## src/rtl/vga_timing_gen.sv

```systemverilog
// -----------------------------------------------------------------------------
// vga_timing_gen
//
// Purpose:
//   Generates VGA-style raster timing (hsync, vsync, data enable, pixel
//   coordinates, frame-start pulse) from a fast input clock divided down to
//   the pixel rate, together with one of four built-in test patterns.
//   All outputs are registered and change together, one clock after the
//   pixel enable that selected the pixel they describe.
//
// Ports:
//   i_clk100MHz    in   1     single clock
//   i_rst_n        in   1     synchronous active-low reset
//   i_mode         in   2     pattern select, taken up only at frame wrap
//   o_hsync        out  1     horizontal sync, active level HS_POL
//   o_vsync        out  1     vertical sync, active level VS_POL
//   o_de           out  1     active-video data enable
//   o_x, o_y       out  12    current pixel coordinates
//   o_frame_start  out  1     one-clock pulse when (0,0) is presented
//   o_red/green/blue out CW   pixel colour, zero outside active video
// -----------------------------------------------------------------------------
module vga_timing_gen #(
   parameter int   CLK_DIV = 4,
   parameter int   H_ACT   = 640,
   parameter int   H_FRONT = 16,
   parameter int   H_SYNC  = 96,
   parameter int   H_BACK  = 48,
   parameter int   V_ACT   = 480,
   parameter int   V_FRONT = 10,
   parameter int   V_SYNC  = 2,
   parameter int   V_BACK  = 33,
   parameter logic HS_POL  = 1'b0,
   parameter logic VS_POL  = 1'b0,
   parameter int   CW      = 4
) (
   input  logic          i_clk100MHz,
   input  logic          i_rst_n,
   input  logic [1:0]    i_mode,
   output logic          o_hsync,
   output logic          o_vsync,
   output logic          o_de,
   output logic [11:0]   o_x,
   output logic [11:0]   o_y,
   output logic          o_frame_start,
   output logic [CW-1:0] o_red,
   output logic [CW-1:0] o_green,
   output logic [CW-1:0] o_blue
);

   localparam int H_TOTAL = H_ACT + H_FRONT + H_SYNC + H_BACK;
   localparam int V_TOTAL = V_ACT + V_FRONT + V_SYNC + V_BACK;
   localparam int BAR_W   = H_ACT / 8;
   localparam int BAR_BW  = (BAR_W > 1) ? $clog2(BAR_W) : 1;

   localparam logic [3:0]        DIV_LAST = 4'(CLK_DIV - 1);
   localparam logic [11:0]       H_LAST   = 12'(H_TOTAL - 1);
   localparam logic [11:0]       V_LAST   = 12'(V_TOTAL - 1);
   localparam logic [BAR_BW-1:0] BAR_LAST = BAR_BW'(BAR_W - 1);

   // Window bounds are one bit wider than the counters so that a segment
   // ending exactly at 4096 still compares correctly.
   localparam logic [12:0] H_ACT_E  = 13'(H_ACT);
   localparam logic [12:0] H_HALF_E = 13'(H_ACT / 2);
   localparam logic [12:0] HS_BEG_E = 13'(H_ACT + H_FRONT);
   localparam logic [12:0] HS_END_E = 13'(H_ACT + H_FRONT + H_SYNC);
   localparam logic [12:0] V_ACT_E  = 13'(V_ACT);
   localparam logic [12:0] VS_BEG_E = 13'(V_ACT + V_FRONT);
   localparam logic [12:0] VS_END_E = 13'(V_ACT + V_FRONT + V_SYNC);

   logic [3:0]        div_cnt;
   logic [11:0]       h_cnt;
   logic [11:0]       v_cnt;
   logic [BAR_BW-1:0] bar_pix;   // pixel position inside the current bar
   logic [2:0]        bar_cnt;   // bar index b, valid while h_cnt < H_ACT
   logic [1:0]        mode_q;    // pattern in force for the current frame

   logic        pix_ce;
   logic        h_wrap;
   logic        v_wrap;
   logic        h_act;
   logic        v_act;
   logic        in_hs;
   logic        in_vs;
   logic        de_now;
   logic [12:0] h_ext;
   logic [12:0] v_ext;
   logic [2:0]  rgb;             // {R,G,B} on/off for the current pixel

   always_comb begin
      // NOTE: every signal written here gets a default first, so no path
      // through the case/if can leave it unassigned and infer a latch.
      rgb    = 3'b000;
      h_ext  = {1'b0, h_cnt};
      v_ext  = {1'b0, v_cnt};
      pix_ce = (div_cnt == DIV_LAST);
      h_wrap = (h_cnt == H_LAST);
      v_wrap = (v_cnt == V_LAST);
      h_act  = (h_ext < H_ACT_E);
      v_act  = (v_ext < V_ACT_E);
      in_hs  = (h_ext >= HS_BEG_E) && (h_ext < HS_END_E);
      in_vs  = (v_ext >= VS_BEG_E) && (v_ext < VS_END_E);
      de_now = h_act && v_act;

      if (de_now) begin
         unique case (mode_q)
            2'd0:    rgb = (h_ext < H_HALF_E) ? 3'b100 : 3'b010;
            2'd1:    rgb = 3'b111 - bar_cnt;
            2'd2:    rgb = (h_cnt[5] ^ v_cnt[5]) ? 3'b000 : 3'b111;
            default: rgb = 3'b111;
         endcase
      end
   end

   always_ff @(posedge i_clk100MHz) begin
      if (!i_rst_n) begin
         // NOTE: sequential state uses non-blocking assignments so every
         // register samples pre-edge values regardless of statement order.
         div_cnt       <= 4'd0;
         h_cnt         <= 12'd0;
         v_cnt         <= 12'd0;
         bar_pix       <= '0;
         bar_cnt       <= 3'd0;
         mode_q        <= 2'd0;
         o_hsync       <= ~HS_POL;
         o_vsync       <= ~VS_POL;
         o_de          <= 1'b0;
         o_x           <= 12'd0;
         o_y           <= 12'd0;
         o_frame_start <= 1'b0;
         o_red         <= '0;
         o_green       <= '0;
         o_blue        <= '0;
      end else begin
         o_frame_start <= 1'b0;
         div_cnt       <= pix_ce ? 4'd0 : div_cnt + 4'd1;

         if (pix_ce) begin
            // Present the pixel the counters point at, then step past it.
            o_hsync       <= in_hs ? HS_POL : ~HS_POL;
            o_vsync       <= in_vs ? VS_POL : ~VS_POL;
            o_de          <= de_now;
            o_x           <= h_cnt;
            o_y           <= v_cnt;
            o_frame_start <= (h_cnt == 12'd0) && (v_cnt == 12'd0);
            o_red         <= {CW{rgb[2]}};
            o_green       <= {CW{rgb[1]}};
            o_blue        <= {CW{rgb[0]}};

            if (h_wrap) begin
               h_cnt   <= 12'd0;
               bar_pix <= '0;
               bar_cnt <= 3'd0;
               if (v_wrap) begin
                  v_cnt  <= 12'd0;
                  // Pattern changes are only taken up as a new frame begins.
                  mode_q <= i_mode;
               end else begin
                  v_cnt <= v_cnt + 12'd1;
               end
            end else begin
               h_cnt <= h_cnt + 12'd1;
               if (h_act) begin
                  if (bar_pix == BAR_LAST) begin
                     bar_pix <= '0;
                     bar_cnt <= bar_cnt + 3'd1;
                  end else begin
                     bar_pix <= bar_pix + BAR_BW'(1);
                  end
               end
            end
         end
      end
   end

endmodule

```

## config.mk

```make
export PLATFORM = ihp-sg13g2
export DESIGN_NAME = vga_timing_gen
export DESIGN_NICKNAME = d
export VERILOG_FILES = /design/src/rtl/vga_timing_gen.sv
export SDC_FILE = /design/constraint.sdc
export NUM_CORES = 1
export LEC_CHECK = 0
export BUFFER_PORTS_ARGS = -buffer_cell sg13g2_buf_2
export CELL_PAD_IN_SITES_DETAIL_PLACEMENT = 0
export CELL_PAD_IN_SITES_GLOBAL_PLACEMENT = 2
export CORE_ASPECT_RATIO = 0.5
export CORE_MARGIN = 20
export CORE_UTILIZATION = 43
export CTS_BUF_LIST = sg13g2_buf_8
export DETAILED_ROUTE_END_ITERATION = 16
export GPL_TIMING_DRIVEN = 0
export PLACE_DENSITY = 0.85
export RECOVER_POWER = 50
export SETUP_SLACK_MARGIN = 0.2
export SLEW_MARGIN = 40
export SYNTH_ARGS = -nofsm -noshare
export SYNTH_HDL_FRONTEND = slang
export SYNTH_SLANG_ARGS = --single-unit
```

## constraint.sdc

```tcl
create_clock -name i_clk100MHz -period 2.6 [get_ports i_clk100MHz]
set_input_delay 0.52 -clock i_clk100MHz [delete_from_list [all_inputs] [get_ports i_clk100MHz]]
set_output_delay 0.52 -clock i_clk100MHz [all_outputs]
set_load 0.005 [all_outputs]
```

==> impl_metrics.tcl, run 1 <==
set metrics [dict create \
    synth_area_leader_cell "sg13g2_dfrbpq_1" \
    min_period_over_period 0.728 \
    clock-sinks 71 \
    htreeDepth 4 \
    dr_wl_metal4_um 88 \
    final-max-slew-violation-count 0 \
    crit_arrival_ns 1.99 \
    number_of_hold_repair_buffers_added_at_the_cts_stage 0 \
    yosysUniqueCellTypes 33 \
    worstMarginPinSlew_ns 0.468 \
    ir_drop_v 0.00480 \
    vias_after_detailed_routing 3005 \
    dpl_worst_slack_ns 0.775 \
    fp-row-count 22 \
    track_usage 0.0708 \
    top_fanout_value_on_the_critical_path 8 \
    drv_fanout 1 \
    average_cell_area_after_synthesis_sq_um 16.4 \
    finalSetupViolCount 0 \
    final_design_area_no_fill_sq_mm 0.00794 \
    starting_utilization_of_the_core_area 0.453 \
    synth_common_cells "72 x sg13g2_nand2_1, 71 x sg13g2_dfrbpq_1, 39 x sg13g2_a21oi_1, 39 x sg13g2_nor2_1, 24 x sg13g2_buf_1" \
    number_of_global_route_vias_before_repair 3156 \
    worst-setup-path-type "reg2reg" \
    place.detailed.hpwl_um 10400 \
    most_area_consuming_cells_after_synthesis "sg13g2_dfrbpq_1 53%, sg13g2_nand2_1 8.0%, sg13g2_a21oi_1 5.4%, sg13g2_nor2_1 4.3%, sg13g2_xnor2_1 3.3%" \
    finished_layout_cells 555 \
    antenna_left 0 \
    yosys_most_used_dff "sg13g2_dfrbpq_1" \
    synth_sequential_area_ratio 0.530 \
    detailedRoute.firstPassIterationCount 4 \
    total_leakage_power_nw 428 \
    place.detailed.instances 529 \
    antenna_cells 0 \
    layout-drive-gt1-share 0.0486 \
    count_of_yosys_warnings_during_synthesis 1 \
    post_cts.resized_instances 0 \
    power_density_mw_per_mm2 297 \
    finalHoldViolCount 0 \
    clock_network_latency_to_the_later_pin_of_the_worst_skew_pair_ns 0.23 \
    netlist_instances 400 \
    nNetsFinal 552 \
    final_critical_path_setup_slack_ns 0.708 \
    cell_at_the_root_of_the_clock_tree "sg13g2_buf_8" \
    filler_cell_count 885 \
    total_die_area_sq_mm 0.0274 \
    tritoncts.num_buffers 17 \
    floorplan.tapcells 0 \
    synth.ff_latch_count 71 \
    fmax_mhz 529 \
    drv_cap 0 \
    wl_metal2_um 6790 \
    tritoncts "built" \
    routed_wl_um 13600 \
    finalWeightedCongestion 0.479 \
    status "complete, but fails checks" \
    remaining_drc_errors 0 \
    die_h_um 127 \
    failed_checks "max-fanout violations" \
    syn2layout_area_growth_pct 21.0 \
    post_synth_top_area_share 0.530 \
    routed-wl-metal3_um 6720 \
    wl_per_cell_um 24.5 \
    highest_metal_layer_with_signal_wires "Metal4" \
    die_width_um 215 \
    postCtsSetupRepairBufs 0 \
    count_of_pins_on_the_block_boundary 44 \
    grt_overflow_total 0 \
    grt_setup_unrepaired "false" \
    hold_path.class "reg2reg" \
    initial_antenna_violation_count 0 \
    postPlaceCellArea_sq_mm 0.00758 \
    timing.hold.ws_ns 0.274 \
    critical_path_launch_point_type "register" \
    grt_first_pass_wirelength_um 21200 \
    finalCriticalPeriod_ns 1.89 \
    drt-vias-per-instance 5.41 \
    synthMostInstantiatedCell "sg13g2_nand2_1" \
    clockBufferDepth 2 \
    syn_area_sq_mm 0.00656 \
    timing.slew.headroom 0.813 \
    critPathCaptureType "register" \
    worstPathRequired_ns 2.70 \
    core_area_sq_mm 0.0145 \
    cts.reportedPaths.clkPinSlew_ns 0.03 \
    clock_skew_ns 0.00378 \
    numPortBuffers 42 \
    grt_start_max_net_pins 17 \
    drtIter0Drc 103 \
    final.setup.tns_ns 0 \
]
## flip-flops by register name, summed over array words and instances (netlist names)
register	count
h_cnt	12
o_x	12
o_y	12
v_cnt	12
bar_pix	7
div_cnt	4
bar_cnt	3
mode_q	2
o_blue	1
o_de	1
o_frame_start	1
o_green	1
o_hsync	1
o_red	1
o_vsync	1
## critical path, stage by stage (launching register included)
cell             delay (ns)
sg13g2_dfrbpq_1        0.20
sg13g2_buf_16          0.09
sg13g2_buf_1           0.15
sg13g2_nor4_1          0.44
sg13g2_nand4_1         0.46
sg13g2_nor4_2          0.23
sg13g2_nand3b_1        0.12
sg13g2_a21oi_1         0.08
## cell usage in the layout (no fill, tap or decap), drive strengths merged, types with 4 or more instances in the layout
master	n
tiehi	71
buf	107
nand4	15
or2	4
a21oi	39
o21ai	18
nor3	7
nand2	72
xor2	11
inv	19
dfrbpq	71
and2	9
xnor2	15
or4	5
nand3	19
nor2	39
nor4	11
and3	7
## layer usage
layer / global-route usage / vias to the layer above
Metal2: 0.161 / 1329
Metal1: - / 1648
Metal3: 0.126 / 28
Metal4: 0 / 0
Metal5: 0 / -
## cells by family (layout without fill, tap and decap cells)
family | count (synthesis) | in the layout | synth area share
other | 1 | 71 | 0.00111
flip-flops | 71 | 71 | 0.530
XOR/XNOR | 26 | 26 | 0.0575
multiplexers | 1 | 1 | 0.00276
AND/OR/NAND/NOR | 197 | 197 | 0.265
buffers and inverters | 42 | 127 | 0.0564
AO/OA/AOI/OAI | 62 | 62 | 0.0879
## per-stage QoR
stage	total power [W]	utilization
finish	0.00236	0.548
global route	0.00243	0.548
CTS	0.00238	0.554
detailed placement	0.00156	0.523
global placement	0.00156	0.514
floorplan	0.00154	-
## power by group
part / total [W] / internal, W / switching (W)
registers: 0.00149 / 0.00148 / 0.00000360
clock network: 0.000808 / 0.000486 / 0.000322
logic: 0.0000626 / 0.0000154 / 0.0000472
total: 0.00236 / 0.00198 / 0.000373
## area by class of cell
| type | instances | area, sq um | area share |
|---|---|---|---|
| clock buffer | 17 | 401 | 0.0505 |
| buffer | 32 | 312 | 0.0393 |
| clock inverter | 9 | 49.0 | 0.00617 |
| sequential | 71 | 3480 | 0.438 |
| timing repair buffer | 59 | 432 | 0.0544 |
| tie | 71 | 515 | 0.0649 |
| inverter | 10 | 54.4 | 0.00686 |
| multi-input combinational | 286 | 2700 | 0.340 |
## path summary, 6_finish.rpt
| check | from | to | slack [ns] | cells past startpoint |
|---|---|---|---|---|
| hold / removal | div_cnt[0] | div_cnt[0] | 0.27 | 1 |
| setup reg to reg | h_cnt[6] | v_cnt[11] | 0.71 | 7 |
| hold reg to reg | div_cnt[0] | div_cnt[0] | 0.27 | 1 |
| setup / recovery | h_cnt[6] | v_cnt[11] | 0.71 | 7 |
No activity file was read; power rests on OpenSTA's default activity.
==> run 2: changes to the inputs <==
--- a/config.mk
+++ b/config.mk
@@ -5,16 +5,17 @@
 export SDC_FILE = /design/constraint.sdc
 export NUM_CORES = 1
 export LEC_CHECK = 0
+export ABC_AREA = 1
 export BUFFER_PORTS_ARGS = -buffer_cell sg13g2_buf_2
 export CELL_PAD_IN_SITES_DETAIL_PLACEMENT = 0
 export CELL_PAD_IN_SITES_GLOBAL_PLACEMENT = 2
 export CORE_ASPECT_RATIO = 0.5
 export CORE_MARGIN = 20
-export CORE_UTILIZATION = 43
+export CORE_UTILIZATION = 38
 export CTS_BUF_LIST = sg13g2_buf_8
 export DETAILED_ROUTE_END_ITERATION = 16
 export GPL_TIMING_DRIVEN = 0
-export PLACE_DENSITY = 0.85
+export PLACE_DENSITY = 0.78
 export RECOVER_POWER = 50
 export SETUP_SLACK_MARGIN = 0.2
 export SLEW_MARGIN = 40
==> constraint.sdc (replaced) <==
create_clock -name i_clk100MHz -period 1.89 [get_ports i_clk100MHz]
set_input_delay 0.378 -clock i_clk100MHz [delete_from_list [all_inputs] [get_ports i_clk100MHz]]
set_output_delay 0.378 -clock i_clk100MHz [all_outputs]
set_load 0.005 [all_outputs]
==> run 2 against run 1 <==
- the run still ends with max-fanout violations unresolved
- register-to-register slack worse by 0.38 ns
- power up 38%
- hold slack worse by 0.0043 ns
- die area up 7.1%
- largest power group unchanged
- highest routed layer unchanged
==> impl_metrics.tcl, run 2 <==
set metrics [dict create \
    tritoncts.num_buffers 17 \
    clock_power_share 0.336 \
    timing.hold.ws_ns 0.270 \
    gr_layer_usage_metal3 0.118 \
    numPortBuffers 42 \
    crit_path_cell_trace "nand2_1 -> inv_1 -> nand2_2 -> inv_1 -> nand2_1 -> nand2_2 -> buf_8 -> buf_1 -> nand2_2 -> nor2b_1 -> nor3_1" \
    die_width_um 223 \
    final_design_area_no_fill_sq_mm 0.00769 \
    most_area_consuming_cells_after_synthesis "sg13g2_dfrbpq_1 55%, sg13g2_nand2_1 8.1%, sg13g2_nor2_1 6.5%, sg13g2_nor3_1 4.9%, sg13g2_inv_1 4.5%" \
    synth_area_leader_cell "sg13g2_dfrbpq_1" \
    detailedRoute.firstPassIterationCount 4 \
    number_of_global_route_vias_before_repair 3221 \
    routed_wl_um 12900 \
    grt_setup_unrepaired "false" \
    total_die_area_sq_mm 0.0293 \
    whs_endpoint "div_cnt[0]" \
    critical_path_launch_point_type "register" \
    yosysUniqueCellTypes 28 \
    drv_fanout 1 \
    drt-vias-per-instance 5.22 \
    cts.reportedPaths.clkPinSlew_ns 0.03 \
    status "complete, but fails checks" \
    crit_arrival_ns 1.67 \
    pwr-share-comb 0.030 \
    cellInternalPower_w 0.00275 \
    routed-wl-metal3_um 6500 \
    rr_worst_depth 11 \
    wl_metal2_um 6250 \
    clockBufferDepth 2 \
    nNetsFinal 570 \
    critPathCaptureType "register" \
    track_usage 0.0631 \
    power_density_mw_per_mm2 424 \
    yosys_most_used_dff "sg13g2_dfrbpq_1" \
    grt_first_pass_wirelength_um 20700 \
    finalSetupViolCount 0 \
    switchingPower_w 0.000511 \
    hold_path.class "reg2reg" \
    cp.depth 11 \
    tritoncts "built" \
    min_period_over_period 0.828 \
    failed_checks "max-fanout violations" \
    total_leakage_power_nw 528 \
    wl_per_cell_um 22.5 \
    path_delay_family "simple AND/OR/NAND/NOR gates" \
    rrSetupSlack_ns 0.33 \
    top_fanout_value_on_the_critical_path 8 \
    fp-row-count 23 \
    layout-drive-gt1-share 0.0628 \
    clock_network_latency_to_the_later_pin_of_the_worst_skew_pair_ns 0.23 \
    final_critical_path_setup_slack_ns 0.326 \
    reg2reg_from "div_cnt[0]" \
    cp_slowest_cell "sg13g2_dfrbpq_1" \
    antenna_left 0 \
    core_area_sq_mm 0.0159 \
    regToRegEndpoint "bar_cnt[0]" \
    clock_skew_ns 0.00383 \
    floorplan.tapcells 0 \
    critPathMostFrequentCell "sg13g2_nand2_2" \
    finalWeightedCongestion 0.470 \
    count_of_pins_on_the_block_boundary 44 \
    finalHoldViolCount 0 \
    worstMarginPinSlew_ns 0.268 \
    synth_common_cells "71 x sg13g2_dfrbpq_1, 71 x sg13g2_nand2_1, 57 x sg13g2_nor2_1" \
    grt_overflow_total 0 \
    worstHoldStart "div_cnt[0]" \
    die_h_um 131 \
    average_cell_area_after_synthesis_sq_um 15.0 \
    sw_frac_of_total 0.157 \
    dpl_worst_slack_ns -0.00687 \
    finalCriticalPeriod_ns 1.56 \
    cell_at_the_root_of_the_clock_tree "sg13g2_buf_8" \
    initial_antenna_violation_count 0 \
    syn_area_sq_mm 0.00635 \
    htreeDepth 4 \
    sequential_cell_area_sq_mm 0.00348 \
    grt_use_metal4 0 \
    final-max-slew-violation-count 0 \
    layout.cells.most_common "sg13g2_nand2_1" \
    worst-setup-path-type "reg2reg" \
    timing.slew.headroom 0.893 \
    mostFrequentLayoutCells "72 x sg13g2_nand2_1, 71 x sg13g2_dfrbpq_1, 71 x sg13g2_tiehi, 67 x sg13g2_buf_1, 63 x sg13g2_inv_1" \
    power.sequential.fraction 0.634 \
    place.detailed.hpwl_um 10300 \
    starting_utilization_of_the_core_area 0.400 \
    fmax_mhz 639 \
    finished_layout_cells 573 \
    ir_drop_v 0.00767 \
    clock-sinks 71 \
    syn2layout_area_growth_pct 21.1 \
    place.detailed.instances 545 \
    remaining_drc_errors 0 \
    netlist_instances 424 \
    synth_sequential_area_ratio 0.548 \
    count_of_yosys_warnings_during_synthesis 1 \
    grt-busiest-layer "Metal2" \
    grt.metal2_usage 0.135 \
    synth.ff_latch_count 71 \
    timing.hold.worst_path_depth 1 \
    filler_cell_count 1008 \
    multi_input_gate_area_in_the_final_layout_sq_mm 0.00240 \
    postPlaceCellArea_sq_mm 0.00730 \
    antenna_cells 0 \
    vias_after_detailed_routing 2991 \
    worstPathRequired_ns 1.99 \
    dr_wl_metal4_um 170 \
    post_synth_top_area_share 0.548 \
    drv_cap 0 \
    cpPeakStageDelay_ns 0.19 \
    drtIter0Drc 97 \
    grt_start_max_net_pins 17 \
    worstPathBufferInverterCount 4 \
]
==> run 2: cell types whose count changed in the layout (fill, tap and decap cells not counted), moves of 9 or more <==
cell	previous run	this run
sg13g2_buf_1	82	67
sg13g2_xnor2_1	15	4
sg13g2_o21ai_1	18	31
sg13g2_nor2_1	39	57
sg13g2_nor3_1	7	34
sg13g2_xor2_1	11	2
sg13g2_inv_1	19	63
sg13g2_a21oi_1	39	21
==> run 2: final cells by class <==
cell class	instances	share of cell area
Sequential cell	71	0.452
Multi-Input combinational cell	278	0.312
Tie cell	71	0.0670
Clock buffer	17	0.0522
Timing Repair Buffer	53	0.0507
Inverter	56	0.0401
Buffer	18	0.0191
Clock inverter	9	0.00637
==> run 2: how the worst max path moves through the flow <==
| stage | start | endpoint | slack, ns |
|---|---|---|---|
| after detailed placement | i_rst_n | o_x[10] | -0.007 |
| after global placement | i_rst_n | o_frame_start | 0.26 |
| after global routing | div_cnt[0] | bar_pix[1] | 0.15 |
| after floorplan | i_rst_n | o_x[0] | 0.75 |
| final | div_cnt[0] | bar_cnt[0] | 0.33 |
| after CTS | i_rst_n | o_x[10] | 0.24 |
==> run 2: worst reg2reg max path, stage delays in order, from the launching register on <==
cell	delay, ns
sg13g2_dfrbpq_1	0.19
sg13g2_nand2_1	0.06
sg13g2_inv_1	0.08
sg13g2_nand2_2	0.17
sg13g2_inv_1	0.18
sg13g2_nand2_1	0.19
sg13g2_nand2_2	0.08
sg13g2_buf_8	0.08
sg13g2_buf_1	0.17
sg13g2_nand2_2	0.11
sg13g2_nor2b_1	0.07
sg13g2_nor3_1	0.04
==> run 2: what timing repair did <==
action | 4_1_cts | 5_1_grt
setup buffers | 0 | 2
hold buffers | 0 | 0
endpoints found under the setup margin | 0 | 21
resized for setup | 0 | 1
==> run 2: metal layers <==
layer   vias up  share of wire
Metal1     1643              -
Metal2     1325           0.48
Metal3       23           0.50
Metal4        0          0.013
Metal5        -              0
==> run 2: power by group through the flow <==
stage	Combinational [W]	Sequential [W]	Clock, W
finish	0.0000986	0.00207	0.00110
global route	0.000116	0.00207	0.00118
CTS	0.000102	0.00207	0.00113
detailed placement	0.000101	0.00209	0
global placement	0.0000943	0.00209	0
floorplan	0.0000633	0.00208	0
==> run 2: logic make-up after synthesis <==
logic type / synth area share
xor+xnor: 0.0137
compound gates: 0.0854
other cells: 0.00114
flops: 0.548
simple gates: 0.279
buf+inv: 0.0729
==> run 2: stage by stage <==
stage	utilization	TNS (ns)	total power, W
detailed placement	0.461	-0.0128	0.00219
CTS	0.489	0	0.00330
global placement	0.457	0	0.00218
global route	0.485	0	0.00336
finish	0.485	0	0.00326
floorplan	-	0	0.00215
==> run 3: changes to the inputs <==
==> constraint.sdc (replaced) <==
create_clock -name i_clk100MHz -period 1.45 [get_ports i_clk100MHz]
set_input_delay 0.29 -clock i_clk100MHz [delete_from_list [all_inputs] [get_ports i_clk100MHz]]
set_output_delay 0.29 -clock i_clk100MHz [all_outputs]
set_load 0.005 [all_outputs]
==> run 3 against run 2 <==
- the flow still finishes with violations (max-fanout violations)
- flip-flop and latch count did not move
- non-clock buffer count is 28 higher
- sequential share of layout area decreased by 2.0 points
- via count is 3.1% higher
- sequential power up 30%
- power rose by 31%
- register-to-register slack got worse by 0.11 ns
- count of clock-buffer cells in the layout unchanged
- die area unchanged
- clock skew up 0.00051 ns
- design area up 5.1%
- critical path type unchanged
- critical endpoint is now h_cnt[7]
- largest power group unchanged
- highest routed layer unchanged
==> impl_metrics.tcl, run 3 (same netlist as run 2, synthesis figures left out) <==
set metrics [dict create \
    status "complete, but fails checks" \
    failed_checks "max-fanout violations" \
    number_of_global_route_vias_before_repair 3309 \
    power_density_mw_per_mm2 529 \
    nNetsFinal 598 \
    count_of_pins_on_the_block_boundary 44 \
    rrSetupSlack_ns 0.22 \
    finalCriticalPeriod_ns 1.23 \
    pwr-share-comb 0.033 \
    total_leakage_power_nw 509 \
    core_area_sq_mm 0.0159 \
    syn2layout_area_growth_pct 27.2 \
    reg2reg_from "div_cnt[0]" \
    antenna_cells 0 \
    layout-drive-gt1-share 0.131 \
    mostFrequentLayoutCells "86 x sg13g2_buf_1, 71 x sg13g2_tiehi, 66 x sg13g2_nand2_1, 61 x sg13g2_dfrbpq_1, 59 x sg13g2_inv_1" \
    number_of_hold_repair_buffers_added_at_the_cts_stage 0 \
    drv_fanout 1 \
    initial_antenna_violation_count 0 \
    finalSetupViolCount 0 \
    timing.hold.worst_path_depth 3 \
    worstHoldStart "i_rst_n" \
    clock-sinks 71 \
    remaining_drc_errors 0 \
    worstPathRequired_ns 1.56 \
    worstMarginPinSlew_ns 0.292 \
    antenna_left 0 \
    crit_arrival_ns 1.34 \
    cell_at_the_root_of_the_clock_tree "sg13g2_buf_8" \
    crit_path_cell_trace "nand2_1 -> inv_4 -> nand2_2 -> buf_1 -> nor2_1 -> nand2_1 -> nor3_2 -> and2_1 -> nor2_1 -> nor2_1" \
    clock_skew_ns 0.00433 \
    floorplan.tapcells 0 \
    worst-setup-path-type "reg2reg" \
    numPortBuffers 42 \
    detailedRoute.firstPassIterationCount 4 \
    die_width_um 223 \
    die_h_um 131 \
    postPlaceCellArea_sq_mm 0.00730 \
    total_die_area_sq_mm 0.0293 \
    htreeDepth 4 \
    cp_slowest_cell "sg13g2_dfrbpq_2" \
    wl_per_cell_um 22.4 \
    layout.cells.most_common "sg13g2_buf_1" \
    grt_first_pass_wirelength_um 21100 \
    final_critical_path_setup_slack_ns 0.215 \
    clockBufferDepth 2 \
    final-max-slew-violation-count 0 \
    timing.slew.headroom 0.883 \
    top_fanout_value_on_the_critical_path 6 \
    clock_power_share 0.336 \
    timing.hold.ws_ns 0.250 \
    grt_setup_unrepaired "true" \
    tritoncts "built" \
    fmax_mhz 810 \
    sw_frac_of_total 0.158 \
    critPathCaptureType "register" \
    whs_endpoint "v_cnt[1]" \
    filler_cell_count 996 \
    vias_after_detailed_routing 3084 \
    regToRegEndpoint "h_cnt[7]" \
    tritoncts.num_buffers 17 \
    critPathMostFrequentCell "sg13g2_nor2_1" \
    final_design_area_no_fill_sq_mm 0.00808 \
    switchingPower_w 0.000675 \
    starting_utilization_of_the_core_area 0.400 \
    min_period_over_period 0.852 \
    drv_cap 0 \
    hold_path.class "in2reg" \
    drt-vias-per-instance 5.13 \
    critical_path_launch_point_type "register" \
    power.sequential.fraction 0.631 \
    grt_start_max_net_pins 17 \
    cpPeakStageDelay_ns 0.19 \
    fp-row-count 23 \
    grt_overflow_total 0 \
    routed_wl_um 13400 \
    place.detailed.hpwl_um 10300 \
    rr_worst_depth 10 \
    ir_drop_v 0.0119 \
    clock_network_latency_to_the_later_pin_of_the_worst_skew_pair_ns 0.23 \
    track_usage 0.0643 \
    dpl_worst_slack_ns -0.359 \
    finalHoldViolCount 0 \
    cellInternalPower_w 0.00360 \
    cts.reportedPaths.clkPinSlew_ns 0.03 \
    drtIter0Drc 118 \
    finalWeightedCongestion 0.470 \
]
==> run 3: changes by cell type in the layout (fill, tap and decap cells not counted), moves of 3 or more <==
cell,previous run,this run
sg13g2_buf_1,67,86
sg13g2_dfrbpq_1,71,61
sg13g2_dfrbpq_2,0,10
sg13g2_nor2_1,57,49
sg13g2_nor2_2,4,12
sg13g2_nand2_1,72,66
sg13g2_nand2_2,8,14
sg13g2_nor3_1,34,29
sg13g2_nor3_2,1,6
sg13g2_buf_2,3,7
sg13g2_inv_1,63,59
sg13g2_buf_4,0,3
==> run 3: critical path, delay by kind of cell (launching register included) <==
family	cells	cell delay, ns
DFF	1	0.19
and+or+nand+nor	8	0.77
buffers and inverters	2	0.14
==> run 3: cell type report <==
class                           count  area [sq um]  area share
Multi-Input combinational cell    278          2490       0.308
Inverter                           56           323      0.0400
Clock inverter                      9          49.0     0.00606
Timing Repair Buffer               81           653      0.0809
Buffer                             18           149      0.0184
Clock buffer                       17           401      0.0496
Tie cell                           71           515      0.0638
Sequential cell                    71          3500       0.433
==> run 3: metrics by stage <==
step | setup TNS, ns | util | cells | power (W)
detailed placement | -8.92 | 0.461 | 545 | 0.00285
floorplan | 0 | - | 494 | 0.00280
finish | 0 | 0.509 | 601 | 0.00427
global route | 0 | 0.509 | 601 | 0.00441
global placement | -0.531 | 0.457 | 536 | 0.00284
CTS | 0 | 0.500 | 585 | 0.00430
==> run 3: worst max-delay path by stage <==
stage                    start            end  depth (start not counted)
finish              div_cnt[0]       h_cnt[7]                         10
global placement       i_rst_n  o_frame_start                          6
floorplan             h_cnt[8]     bar_cnt[0]                         10
detailed placement     i_rst_n        o_x[10]                          8
global route        div_cnt[0]     bar_pix[4]                         10
CTS                   h_cnt[0]     bar_pix[4]                         10
==> run 3: power groups by stage <==
stage | clock network (W) | logic (W) | registers (W)
6_report | 0.00143 | 0.000141 | 0.00270
2_1_floorplan | 0 | 0.0000825 | 0.00271
5_1_grt | 0.00154 | 0.000166 | 0.00270
3_3_place_gp | 0 | 0.000123 | 0.00272
4_1_cts | 0.00147 | 0.000137 | 0.00269
3_5_place_dp | 0 | 0.000132 | 0.00272
==> run 3: routing by layer <==
metal / GRT usage / routed length [um]
Metal5: 0 / 0
Metal2: 0.138 / 6730
Metal3: 0.120 / 6540
Metal4: 0 / 171
==> run 3: what timing repair did <==
action                                  4_1_cts  5_1_grt
setup buffers                                14       16
pin swaps                                     9       11
resized for setup                            20       31
endpoints found under the setup margin       57       57
